## config.mk

```make
export PLATFORM = asap7
export DESIGN_NAME = relay_bank_seq_flat
export DESIGN_NICKNAME = d
export VERILOG_FILES = /design/src/rtl/relay_bank_seq_if.sv /design/src/rtl/relay_bank_seq.sv /design/src/flat_wrapper.sv
export SDC_FILE = /design/constraint.sdc
export NUM_CORES = 1
export LEC_CHECK = 0
export BUFFER_PORTS_ARGS = -buffer_cell BUFx3_ASAP7_75t_R
export CAP_MARGIN = 40
export CORE_MARGIN = 1.5
export CORE_UTILIZATION = 50
export CORNER = WC
export DETAILED_ROUTE_END_ITERATION = 6
export GPL_ROUTABILITY_DRIVEN = 0
export PLACE_DENSITY = 0.85
export SKIP_CTS_REPAIR_TIMING = 1
export SLEW_MARGIN = 30
export SYNTH_ARGS = -nofsm -noshare
export SYNTH_HDL_FRONTEND = slang
export SYNTH_SLANG_ARGS = --single-unit
```

## constraint.sdc

```tcl
# times in ps, capacitances in fF
create_clock -name clk -period 490 [get_ports clk]
set_input_delay 24.5 -clock clk [delete_from_list [all_inputs] [get_ports clk]]
set_output_delay 24.5 -clock clk [all_outputs]
set_load 5 [all_outputs]
```

## src/rtl/relay_bank_seq_if.sv

```systemverilog
// Bus-side view of the relay sequencer: one-cycle data-phase strobe, address
// decode, direction and the two 32-bit data paths.
interface relay_bank_seq_if;
  logic        valid_pci;
  logic        rd_wr;
  logic        relay_bank_sel;
  logic [31:0] ad_to_tuvv;
  logic [31:0] ad_from_tuvv;

  modport master (
    output valid_pci,
    output rd_wr,
    output relay_bank_sel,
    output ad_to_tuvv,
    input  ad_from_tuvv
  );

  modport slave (
    input  valid_pci,
    input  rd_wr,
    input  relay_bank_sel,
    input  ad_to_tuvv,
    output ad_from_tuvv
  );
endinterface

```

## src/rtl/relay_bank_seq.sv

```systemverilog
// Break-before-make relay coil sequencer with a one-deep pending command,
// sticky overrun flag and zero-latency status readback.
module relay_bank_seq #(
  parameter int N_CH       = 8,
  parameter int BREAK_CYC  = 3300,
  parameter int SETTLE_CYC = 165000,
  parameter int CNT_W      = 18
) (
  input  logic              clk,
  input  logic              rst_,
  relay_bank_seq_if.slave   bus,
  output logic [N_CH-1:0]   relay,
  output logic              relay_busy
);

  // ST_BREAK holds the opened contacts for the remainder of the break time
  typedef enum logic [2:0] {
    ST_IDLE   = 3'd0,
    ST_OPEN   = 3'd1,
    ST_BREAK  = 3'd2,
    ST_CLOSE  = 3'd3,
    ST_SETTLE = 3'd4,
    ST_DONE   = 3'd5
  } state_t;

  localparam logic [1:0] OP_LOAD = 2'b00;
  localparam logic [1:0] OP_SET  = 2'b01;
  localparam logic [1:0] OP_CLR  = 2'b10;
  localparam logic [1:0] OP_KILL = 2'b11;

  localparam logic [CNT_W-1:0] BREAK_LOAD  = CNT_W'(BREAK_CYC - 1);
  localparam logic [CNT_W-1:0] SETTLE_LOAD = CNT_W'(SETTLE_CYC);
  localparam logic [CNT_W-1:0] CNT_ONE     = CNT_W'(1);
  localparam logic [N_CH-1:0]  CH_ZERO     = {N_CH{1'b0}};

  state_t            state_r, state_nxt_s;
  logic [CNT_W-1:0]  cnt_r, cnt_nxt_s;
  logic [N_CH-1:0]   relay_r, relay_nxt_s;
  logic [N_CH-1:0]   tgt_r, tgt_nxt_s;
  logic [N_CH-1:0]   pend_r, pend_nxt_s;
  logic              pend_v_r, pend_v_nxt_s;
  logic              overrun_r, overrun_nxt_s;
  logic              busy_r, busy_nxt_s;

  logic              wr_s, rd_s;
  logic [1:0]        op_s;
  logic [N_CH-1:0]   mask_s, base_s, cmd_s;
  logic [23:0]       relay_ext_s;
  logic [31:0]       rdata_s;

  assign wr_s   = bus.valid_pci & bus.relay_bank_sel & bus.rd_wr;
  assign rd_s   = bus.valid_pci & bus.relay_bank_sel & ~bus.rd_wr;
  assign op_s   = bus.ad_to_tuvv[31:30];
  assign mask_s = bus.ad_to_tuvv[N_CH-1:0];

  // New target: the command applied to the most recent intended state
  always_comb begin
    if (pend_v_r) begin
      base_s = pend_r;
    end else if (state_r != ST_IDLE) begin
      base_s = tgt_r;
    end else begin
      base_s = relay_r;
    end
    case (op_s)
      OP_LOAD: cmd_s = mask_s;
      OP_SET:  cmd_s = base_s | mask_s;
      OP_CLR:  cmd_s = base_s & ~mask_s;
      default: cmd_s = base_s;
    endcase
  end

  // Sequencer next state; bus writes are applied last so KILL overrides everything
  always_comb begin
    state_nxt_s   = state_r;
    cnt_nxt_s     = cnt_r;
    relay_nxt_s   = relay_r;
    tgt_nxt_s     = tgt_r;
    pend_nxt_s    = pend_r;
    pend_v_nxt_s  = pend_v_r;
    overrun_nxt_s = overrun_r;

    case (state_r)
      ST_IDLE: begin
        // A command parked in pending during DONE is picked up here
        if (pend_v_r) begin
          tgt_nxt_s    = pend_r;
          pend_v_nxt_s = 1'b0;
          state_nxt_s  = ST_OPEN;
        end else begin
          state_nxt_s  = ST_IDLE;
        end
      end
      ST_OPEN: begin
        relay_nxt_s = relay_r & tgt_r;
        if (((relay_r & ~tgt_r) == CH_ZERO) || (BREAK_LOAD == CNT_W'(0))) begin
          cnt_nxt_s   = CNT_W'(0);
          state_nxt_s = ST_CLOSE;
        end else begin
          cnt_nxt_s   = BREAK_LOAD;
          state_nxt_s = ST_BREAK;
        end
      end
      ST_BREAK: begin
        cnt_nxt_s = cnt_r - CNT_ONE;
        if (cnt_r <= CNT_ONE) begin
          state_nxt_s = ST_CLOSE;
        end else begin
          state_nxt_s = ST_BREAK;
        end
      end
      ST_CLOSE: begin
        relay_nxt_s = tgt_r;
        if (tgt_r == relay_r) begin
          cnt_nxt_s   = CNT_W'(0);
          state_nxt_s = ST_DONE;
        end else begin
          cnt_nxt_s   = SETTLE_LOAD;
          state_nxt_s = ST_SETTLE;
        end
      end
      ST_SETTLE: begin
        cnt_nxt_s = cnt_r - CNT_ONE;
        if (cnt_r <= CNT_ONE) begin
          state_nxt_s = ST_DONE;
        end else begin
          state_nxt_s = ST_SETTLE;
        end
      end
      ST_DONE: begin
        if (pend_v_r) begin
          tgt_nxt_s    = pend_r;
          pend_v_nxt_s = 1'b0;
          state_nxt_s  = ST_OPEN;
        end else begin
          state_nxt_s  = ST_IDLE;
        end
      end
      default: begin
        relay_nxt_s  = CH_ZERO;
        cnt_nxt_s    = CNT_W'(0);
        pend_v_nxt_s = 1'b0;
        state_nxt_s  = ST_IDLE;
      end
    endcase

    if (rd_s) begin
      overrun_nxt_s = 1'b0;
    end else begin
      overrun_nxt_s = overrun_nxt_s;
    end

    if (wr_s) begin
      if (op_s == OP_KILL) begin
        relay_nxt_s  = CH_ZERO;
        cnt_nxt_s    = CNT_W'(0);
        pend_v_nxt_s = 1'b0;
        state_nxt_s  = ST_IDLE;
      end else if (state_r == ST_IDLE) begin
        tgt_nxt_s    = cmd_s;
        state_nxt_s  = ST_OPEN;
      end else begin
        pend_nxt_s   = cmd_s;
        pend_v_nxt_s = 1'b1;
        if (pend_v_r) begin
          overrun_nxt_s = 1'b1;
        end else begin
          overrun_nxt_s = overrun_nxt_s;
        end
      end
    end else begin
      tgt_nxt_s = tgt_nxt_s;
    end

    busy_nxt_s = (state_nxt_s != ST_IDLE) | pend_v_nxt_s;
  end

  // State and output registers
  always_ff @(posedge clk or negedge rst_) begin
    if (!rst_) begin
      state_r   <= ST_IDLE;
      cnt_r     <= CNT_W'(0);
      relay_r   <= CH_ZERO;
      tgt_r     <= CH_ZERO;
      pend_r    <= CH_ZERO;
      pend_v_r  <= 1'b0;
      overrun_r <= 1'b0;
      busy_r    <= 1'b0;
    end else begin
      state_r   <= state_nxt_s;
      cnt_r     <= cnt_nxt_s;
      relay_r   <= relay_nxt_s;
      tgt_r     <= tgt_nxt_s;
      pend_r    <= pend_nxt_s;
      pend_v_r  <= pend_v_nxt_s;
      overrun_r <= overrun_nxt_s;
      busy_r    <= busy_nxt_s;
    end
  end

  // Status readback; the bus is driven to zero unless this block is read
  always_comb begin
    relay_ext_s            = 24'd0;
    relay_ext_s[N_CH-1:0]  = relay_r;
    if (rd_s) begin
      rdata_s = {busy_r, pend_v_r, overrun_r, 5'd0, relay_ext_s};
    end else begin
      rdata_s = 32'd0;
    end
  end

  assign bus.ad_from_tuvv = rdata_s;
  assign relay            = relay_r;
  assign relay_busy       = busy_r;

endmodule

```

## src/flat_wrapper.sv

```systemverilog
// flat-port wrapper written by rule: the top's interface ports become plain ports
module relay_bank_seq_flat 
#(
  parameter int N_CH       = 8,
  parameter int BREAK_CYC  = 3300,
  parameter int SETTLE_CYC = 165000,
  parameter int CNT_W      = 18
)
  (clk, rst_, relay, relay_busy, bus_valid_pci, bus_rd_wr, bus_relay_bank_sel, bus_ad_to_tuvv, bus_ad_from_tuvv);
  relay_bank_seq_if bus_i ();
  input  logic clk;
  input  logic rst_;
  output logic [N_CH-1:0] relay;
  output logic relay_busy;
  input wire logic [$bits(bus_i.valid_pci)-1:0] bus_valid_pci;
  input wire logic [$bits(bus_i.rd_wr)-1:0] bus_rd_wr;
  input wire logic [$bits(bus_i.relay_bank_sel)-1:0] bus_relay_bank_sel;
  input wire logic [$bits(bus_i.ad_to_tuvv)-1:0] bus_ad_to_tuvv;
  output wire logic [$bits(bus_i.ad_from_tuvv)-1:0] bus_ad_from_tuvv;
  assign bus_i.valid_pci = bus_valid_pci;
  assign bus_i.rd_wr = bus_rd_wr;
  assign bus_i.relay_bank_sel = bus_relay_bank_sel;
  assign bus_i.ad_to_tuvv = bus_ad_to_tuvv;
  assign bus_ad_from_tuvv = bus_i.ad_from_tuvv;
  relay_bank_seq #(.N_CH(N_CH), .BREAK_CYC(BREAK_CYC), .SETTLE_CYC(SETTLE_CYC), .CNT_W(CNT_W)) u_core (.clk(clk), .rst_(rst_), .bus(bus_i), .relay(relay), .relay_busy(relay_busy));
endmodule
```

=== Yosys cells after proc, flatten, opt, wreduce, memory -nomap -nowiden ===
Index checks and enable logic that the tools add are counted.

* Reduce and logical (&&, ||, !) cells: 10
* Magnitude comparators: 1
* Eq/ne operators: 9
* Multiplexer cells: 35
* Bitwise gates (word level): 13
* Add/sub/neg operators: 1

{| class="wikitable"
|+ Operator list
! operator !! count
|-
| $mux W8 || 9
|-
| $pmux W18 S4 || 1
|-
| $mux W18 || 3
|-
| $pmux W8 S3 || 2
|-
| $mux W32 || 1
|-
| $and A8 B8 Y8 || 3
|-
| $le A18 B1 Y1 const B || 1
|-
| $sub A18 B1 Y18 const B || 1
|-
| $not A8 Y8 || 2
|-
| $pmux W3 S5 || 1
|-
| $mux W1 || 14
|-
| $mux W12 || 1
|-
| $mux W3 || 3
|-
| $eq A8 B8 Y1 || 1
|-
| $logic_not A8 Y1 || 1
|-
| $or A8 B8 Y8 || 1
|-
| $reduce_or A4 Y1 || 2
|-
| $eq A3 B2 Y1 const B || 2
|-
| $eq A3 B3 Y1 const B || 2
|-
| $reduce_bool A3 Y1 || 2
|-
| $eq A2 B2 Y1 const B || 2
|-
| $reduce_or A2 Y1 || 2
|-
| $and A1 B1 Y1 || 3
|-
| $eq A3 B1 Y1 const B || 1
|-
| other kinds (6) || 8
|}

* Word-level logic and storage cells: 77
* Output and inout port bits: 41
* Register bits after elaboration: 48

=== Longest topological paths before layout ===
Gate-level depths: netlist (run 1).

* Depth in word-level cells: 10
* Depth in mapped cells: 8
* Depth with buffers taken out: 6

=== Worst setup path after synthesis (run 1) ===
OpenSTA, ideal clock, no wires.

* Kind: reg2reg
* Start: reg u_core.relay_r[6] (netlist: u_core.relay[6])
* End: reg u_core.cnt_r[7]
* Library setup time: 11.4 ps
* Arrival time: 422.5 ps
* Stages on the path, launching flop included: 7
* Setup slack: 56.1 ps
* Buffers on the path: 0
* Cells stage by stage: DFFASRHQNx1 > INVx1 > AO22x1 > OR4x1 > OA211x2 > OR4x1 > AND2x2

* Longest elaborated chain between the ends: 6
* Elaborated cells on any way between the ends: 8

{| class="wikitable"
|+ Ends and longest elaborated chain
! element !! RTL line !! RTL
|-
| from (decl) || relay_bank_seq.sv:38 || <nowiki>logic [N_CH-1:0] relay_r, relay_nxt_s;</nowiki>
|-
| from (signal assigned) || relay_bank_seq.sv:192 || <nowiki>relay_r <= relay_nxt_s;</nowiki>
|-
| $and A8 B8 Y8 || relay_bank_seq.sv:96 || <nowiki>if (((relay_r & ~tgt_r) == CH_ZERO) || (BREAK_LOAD == CNT_W'(0))) begin</nowiki>
|-
| $logic_not A8 Y1 || relay_bank_seq.sv:96 ||
|-
| $mux W12 || relay_bank_seq.sv:96 ||
|-
| $pmux W18 S4 * || relay_bank_seq.sv:83 || <nowiki>case (state_r)</nowiki>
|-
| $mux W18 || relay_bank_seq.sv:154 || <nowiki>if (op_s == OP_KILL) begin</nowiki>
|-
| $mux W18 * || relay_bank_seq.sv:153 || <nowiki>if (wr_s) begin</nowiki>
|-
| via u_core.cnt_nxt_s[7] || relay_bank_seq.sv:37 || <nowiki>logic [CNT_W-1:0] cnt_r, cnt_nxt_s;</nowiki>
|-
| to (signal assigned) || relay_bank_seq.sv:191 || <nowiki>cnt_r <= cnt_nxt_s;</nowiki>
|-
| to (decl) || relay_bank_seq.sv:37 ||
|}

The timed path passes the listed nets; every way through them passes the cells marked *.
A chain may end at the register's enable or synchronous reset.

=== Worst setup path in the final report (run 1) ===
* Start: reg u_core.cnt_r[3]
* End: reg u_core.cnt_r[11]

* Longest elaborated chain between the ends: 4

{| class="wikitable"
|+ Ends and longest elaborated chain
! element !! RTL line
|-
| $sub A18 B1 Y18 * || relay_bank_seq.sv:105, relay_bank_seq.sv:123
|-
| $pmux W18 S4 * || relay_bank_seq.sv:83
|-
| $mux W18 || relay_bank_seq.sv:154
|-
| $mux W18 * || relay_bank_seq.sv:153
|-
| via u_core.cnt_nxt_s[11] || relay_bank_seq.sv:37
|}

Marks and branches as above.

==> results.md, run 1 <==
* Status: completed
* Hpwl dp at approximately 700 um
* First-pass GRT wire length at around 1500 um
* Inst Count DP at around 520
* Crit path kind: flip-flop to flip-flop
* Crit end category: flip-flop
* Startpoint Class: flip-flop
* Root buffer cell: BUFx2
* Post-Syn Instances at between 300 and 400
* Total of max-cap violations at 0
* Multi-input logic area at 24.47 um2
* Via count at 3670
* Hold/Removal Path Class: input pin to flip-flop
* Crit path top cell by count: AND4x1
* Site Rows at 35
* ANT nets after route at 0
* Clk Latency, worst-skew pair at approximately 86 ps
* CP delay by family, top: simple AND/OR/NAND/NOR gates
* CTS tree: done
* H-tree depth at 2
* # diodes at 0
* Fin. Hold Viols at 0
* Num ports at 78
* Leakage at approximately 530 nW
* Comb pwr share at 0.640
* Wire per inst at around 1.8 um
* Arrival time of the worst setup path at around 500 ps
* 1st-iter DRT viols at 113
* Worst Skew at between 10 and 15 ps
* FILL cells at 477
* Share of layout cells above drive strength 1 at 0.2779
* TritonCTS buffer count at 5
* Sequential area share after synthesis at 0.3781
* Number of remaining DRC errors at 0
* Synth warnings at 1
* Area of the mapped netlist at ~48 um2
* Effective utilization at floorplan at 0.5211
* Fmax at around 2.2 GHz
* Pin count of the biggest net entering global routing at 49
* Synthesized area per cell at ~0.13 um2
* Grt ovf at 0
* Crit-path max cell delay at ~120 ps
* Area delta synth->final at 16.30%
* Reg-to-reg endpoint: u_core.cnt_r[11]
* Min-delay src: bus_ad_to_tuvv[6]
* Total power at approximately 0.66 mW
* Clock share of power at 0.069
* Pwr dens at 11840 nW/um2
* Sequential cell area at 18.20 um2
* Die Wd at 12.81 um
* Reg2reg path depth at 6
* Final period util at 0.9101
* Switching fraction of total power at 0.4349
* Vias in the first global route at between 3k and 4k
* Setup TNS at 0 ps
* Gr usage total at 0.06937
* Clock slew at reported path FFs at 70 ps
* Fin Hold WS at 10.98 ps
* Largest fanout on the critical path at 9
* R2r startpoint: u_core.cnt_r[3]
* Worst path cell trace: AND4x1 -> AND2x2 -> AND4x1 -> AND3x1 -> AO21x1 -> OA21x2
* IO Port Bufs at 34
* Crit-path slowest cell: DFFASRHQNx1
* RSZ-0062 raised after global routing: false
* M2 WL at 364 um
* Flops & latches, synth at 48
* Most frequent cells in the layout: DFFASRHQNx1, TIEHIx1, INVx1
* Cell Int Power at 0.3741 mW
* Clk buf depth at 2
* Peak supply drop at 3.733 mV
* Yosys cell types at 31
* Final setup vio count at 0
* Routed M4 length at about 110 um
* Die area at 164.1 um2
* M3 routed WL at ~470 um
* Clock Sinks at 48
* Die Ht at approximately 13 um
* Critical Path RT at 546 ps
* Nets at just over 500
* Sequential fraction of design power at 0.291
* Pins Over Slew Limit at 0
* Via/cell ratio at about 6.7
* Crit path time final at between 400 and 500 ps
* DRT Pass-1 Iters at 4
* Slew @ Worst Pin at 200.5 ps
* Total wire length at approximately 970 um
* Worst reg2reg setup slack at approximately 44 ps
* Switching power at between 0.2 and 0.3 mW
* Hold endpoint: u_core.tgt_r[6]
* Final cell count without fillers at 545
* Max-slew headroom at 0.3734
* Buf/Inv on CP at 0
* Core box area at a little over 90 um2
* WHS Path Cells at 4
kinds of logic after synthesis:
kind of cell | after synthesis | share of synthesized area
AOI/OAI and AO/OA | 118 | 0.2736
buffers and inverters | 89 | 0.1118
other | 2 | 0.001818
xor gates and xnor gates | 4 | 0.01363
and+or+nand+nor | 118 | 0.2211
DFF | 48 | 0.3781
state kept, by name, summed over array words and instances (netlist names):
register	count
u_core.relay_busy	1
u_core.state_r	3
u_core.cnt_r	18
u_core.pend_v_r	1
u_core.tgt_r	8
u_core.overrun_r	1
u_core.relay	8
u_core.pend_r	8
synthesized netlist by cell type:
library cell	count	area, um2
TIELOx1	1	0.04374
AND5x1	1	0.1166
AO221x1	8	1.166
BUFx6f	3	0.4374
OR3x1	4	0.3499
NOR2x1	30	2.624
AND2x4	1	0.1458
AND2x2	9	0.7873
AND3x1	16	1.400
OAI21x1	4	0.4666
OA21x2	33	3.368
DFFASRHQNx1	48	18.20
TIEHIx1	1	0.04374
NAND2x1	30	2.624
XNOR2x1	1	0.1750
INVx1	47	2.056
BUFx3	3	0.2624
AOI211x1	9	1.575
AO22x1	8	1.050
BUFx2	36	2.624
AO33x2	1	0.1458
OR4x1	4	0.4082
XNOR2x2	1	0.1604
AO32x1	9	1.050
OA211x2	3	0.3499
XOR2x2	2	0.3208
OAI22x1	1	0.1458
AND4x1	12	1.225
OR2x2	11	0.9623
AO21x1	36	3.149
AOI21x1	6	0.6998
metal layers:
metal  vias up  global-route usage  share of wire
M4          29             0.02007           0.11
M6           0                   0              0
M2        1995              0.1599           0.38
M3         249              0.1420           0.48
M5           0             0.01467          0.025
M7           -                   0              0
M1        1397                   -              -
stage by stage:
stage          utilization  setup WS, ps  cell area [um2]
2_1_floorplan            -         56.14            51.06
3_3_place_gp        0.5834         56.10            53.89
3_5_place_dp        0.5834         51.91            53.89
4_1_cts             0.5912         48.17            54.60
5_1_grt             0.6060         34.98            55.97
6_report            0.6060         44.06            55.97
tightest hold or removal path, delay by kind of cell:
kind / cells / cell delay (ps)
buf+inv: 2 / 48
compound gates: 2 / 60
worst max-delay path by stage:
stage          depth (start not counted)                to       startpoint  slack (ps)
6_report                               6  u_core.cnt_r[11]  u_core.cnt_r[3]          44
5_1_grt                                6  u_core.cnt_r[17]  u_core.cnt_r[3]          35
4_1_cts                                6  u_core.cnt_r[17]  u_core.cnt_r[3]          48
3_5_place_dp                           6  u_core.cnt_r[17]  u_core.cnt_r[3]          52
3_3_place_gp                           6  u_core.cnt_r[17]  u_core.cnt_r[3]          56
2_1_floorplan                          6   u_core.cnt_r[7]  u_core.relay[6]          56
cell type report:
cell class / count / area share
Tap cell: 70 / 0.03647
Clock inverter: 1 / 0.001302
Clock buffer: 7 / 0.01146
Inverter: 47 / 0.03673
Multi-Input combinational cell: 240 / 0.4371
Tie cell: 69 / 0.05392
Sequential cell: 48 / 0.3251
Timing Repair Buffer: 63 / 0.09794
power groups by stage:
| stage | combinational (mW) | clock, mW | sequential (mW) |
|---|---|---|---|
| floorplan | 0.369 | 0 | 0.190 |
| global placement | 0.410 | 0 | 0.194 |
| detailed placement | 0.416 | 0 | 0.195 |
| CTS | 0.418 | 0.0458 | 0.192 |
| global route | 0.443 | 0.0483 | 0.196 |
| finish | 0.424 | 0.0457 | 0.193 |
Note: power is estimated with default switching activity, not from simulation.
==> run 2: changes to the inputs <==
- CORE_ASPECT_RATIO: unset -> 0.9
==> run 2 against run 1 <==
Core utilization down 1.5 points. Final area about the same. Register-to-register slack about the same. Sequential power about the same. Worst setup slack better by 0.060 ps. Clock skew down 0.57 ps. Clock power about the same. Combinational power about the same. Total power up 0.43%. Critical path type unchanged.
==> results.md, run 2 (synthesized netlist as in run 1, its figures left out) <==
* Layout Utilization at 0.5913
* Nets at around 510
* FILL cells at 493
* Fin Hold WS at 12.90 ps
* Via count at 3738
* Max reg flops at 18
* Max-slew headroom at 0.3565
* Site Rows at 34
* Grt ovf at 0
* Crit end category: flip-flop
* Fmax at about 2.2 GHz
* Switching power at roughly 0.29 mW
* Clock slew at reported path FFs at between 60 and 70 ps
* Clock share of power at 0.068
* Status: completed
* Slew @ Worst Pin at 205.9 ps
* Final period util at 0.9100
* Placed inst area at ~54 um2
* Crit path kind: flip-flop to flip-flop
* Pins Over Slew Limit at 0
* Final cell count without fillers at around 540
* ANT nets after route at 0
* Vias in the first global route at 3269
* Clk buf depth at 2
* Largest fanout on the critical path at 5
* Largest Register: u_core.cnt_r
* Share of layout cells above drive strength 1 at 0.2779
* Crit-path max cell delay at around 120 ps
* Hold/Removal Path Class: input pin to flip-flop
* Die area at 164.2 um2
* Wire per inst at 1.812 um
* Num ports at roughly 80
* Most frequent cells in the layout: DFFASRHQNx1, TIEHIx1, INVx1
* Hpwl dp at 725 um
* Root buffer cell: BUFx2
* Switching fraction of total power at 0.4345
* Final instance area at between 50 and 60 um2
* Pin count of the biggest net entering global routing at approximately 50
* Area delta synth->final at 16.33%
* Fin worst setup slack at ~44 ps
* H-tree depth at 2
* Crit-path slowest cell: DFFASRHQNx1
* Worst path cell trace: AND4x1 -> AND5x1 -> AND3x1 -> AND3x1 -> AO21x1 -> OA21x2
* Arrival time of the worst setup path at roughly 510 ps
* RSZ-0062 raised after global routing: false
* DRT Pass-1 Iters at 4
* Dpl ws at between 50 and 60 ps
* # diodes at 0
* Final setup vio count at 0
* Clock Sinks at 48
* M2 WL at ~380 um
* Leakage at roughly 540 nW
* Core box area at between 90 and 100 um2
* Total power at ~0.67 mW
* Die Ht at 12.31 um
* Gr usage total at 0.06989
* Inst Count DP at about 520
* CTS tree: done
* Fin. Hold Viols at 0
* Cell Int Power at approximately 0.38 mW
* Total of max-cap violations at 0
* M3 routed WL at ~460 um
* TritonCTS buffer count at 5
* Worst Skew at roughly 11 ps
* Sequential fraction of design power at 0.290
* Effective utilization at floorplan at 0.5083
* Critical Path RT at around 560 ps
* Comb pwr share at 0.642
* Clk Latency, worst-skew pair at around 86 ps
* Total wire length at around 980 um
* Crit path time final at 445.9 ps
* Crit path top cell by count: AND3x1
* Pwr dens at ~12000 nW/um2
* Peak supply drop at about 4.4 mV
* Via/cell ratio at slightly below 7
* Number of remaining DRC errors at 0
* 1st-iter DRT viols at about 110
* Routed M4 length at 113 um
* IO Port Bufs at 34
* First-pass GRT wire length at 1539 um
* Setup TNS at 0 ps
* Die Wd at ~13 um
* Startpoint Class: flip-flop
-- run 2: power groups by stage --
stage / clock network (mW) / registers (mW) / logic [mW]
global placement: 0 / 0.194 / 0.413
CTS: 0.0458 / 0.193 / 0.421
finish: 0.0454 / 0.193 / 0.427
global route: 0.0490 / 0.197 / 0.445
detailed placement: 0 / 0.195 / 0.419
floorplan: 0 / 0.190 / 0.369
-- run 2: worst paths after layout --
check                              endpoint              start  cells past startpoint  slack (ps)
hold reg to reg            u_core.overrun_r   u_core.overrun_r                      1          86
setup / recovery           u_core.cnt_r[17]    u_core.cnt_r[3]                      6          44
min in group asynchronous   u_core.tgt_r[7]               rst_                      5          18
hold / removal              u_core.tgt_r[3]  bus_ad_to_tuvv[3]                      4          13
max in group asynchronous  u_core.overrun_r               rst_                      7         339
setup reg to reg           u_core.cnt_r[17]    u_core.cnt_r[3]                      6          44
-- run 2: final cells by class --
cell class | count | area (um2) | share of cell area
clock buffers | 7 | 0.6415 | 0.01146
clock inverters | 1 | 0.07290 | 0.001302
inverters | 47 | 2.056 | 0.03672
multi-input cells | 240 | 24.47 | 0.4370
flip-flops and latches | 48 | 18.20 | 0.3250
well taps | 68 | 1.983 | 0.03542
tie cells | 69 | 3.018 | 0.05391
repair buffers | 63 | 5.555 | 0.09922
-- run 2: metal layers --
layer  GRT usage  share of wire  up-vias
M7             0              0        -
M6             0              0        0
M5       0.01629          0.032        0
M4       0.01971           0.11       41
M3        0.1334           0.47      289
M2        0.1713           0.39     2013
M1             -              -     1395
-- run 2: critical path, delay by kind of cell, from the launching register on --
family	cells	cell delay [ps]
flops	1	120
simple gates	4	253
compound gates	2	54
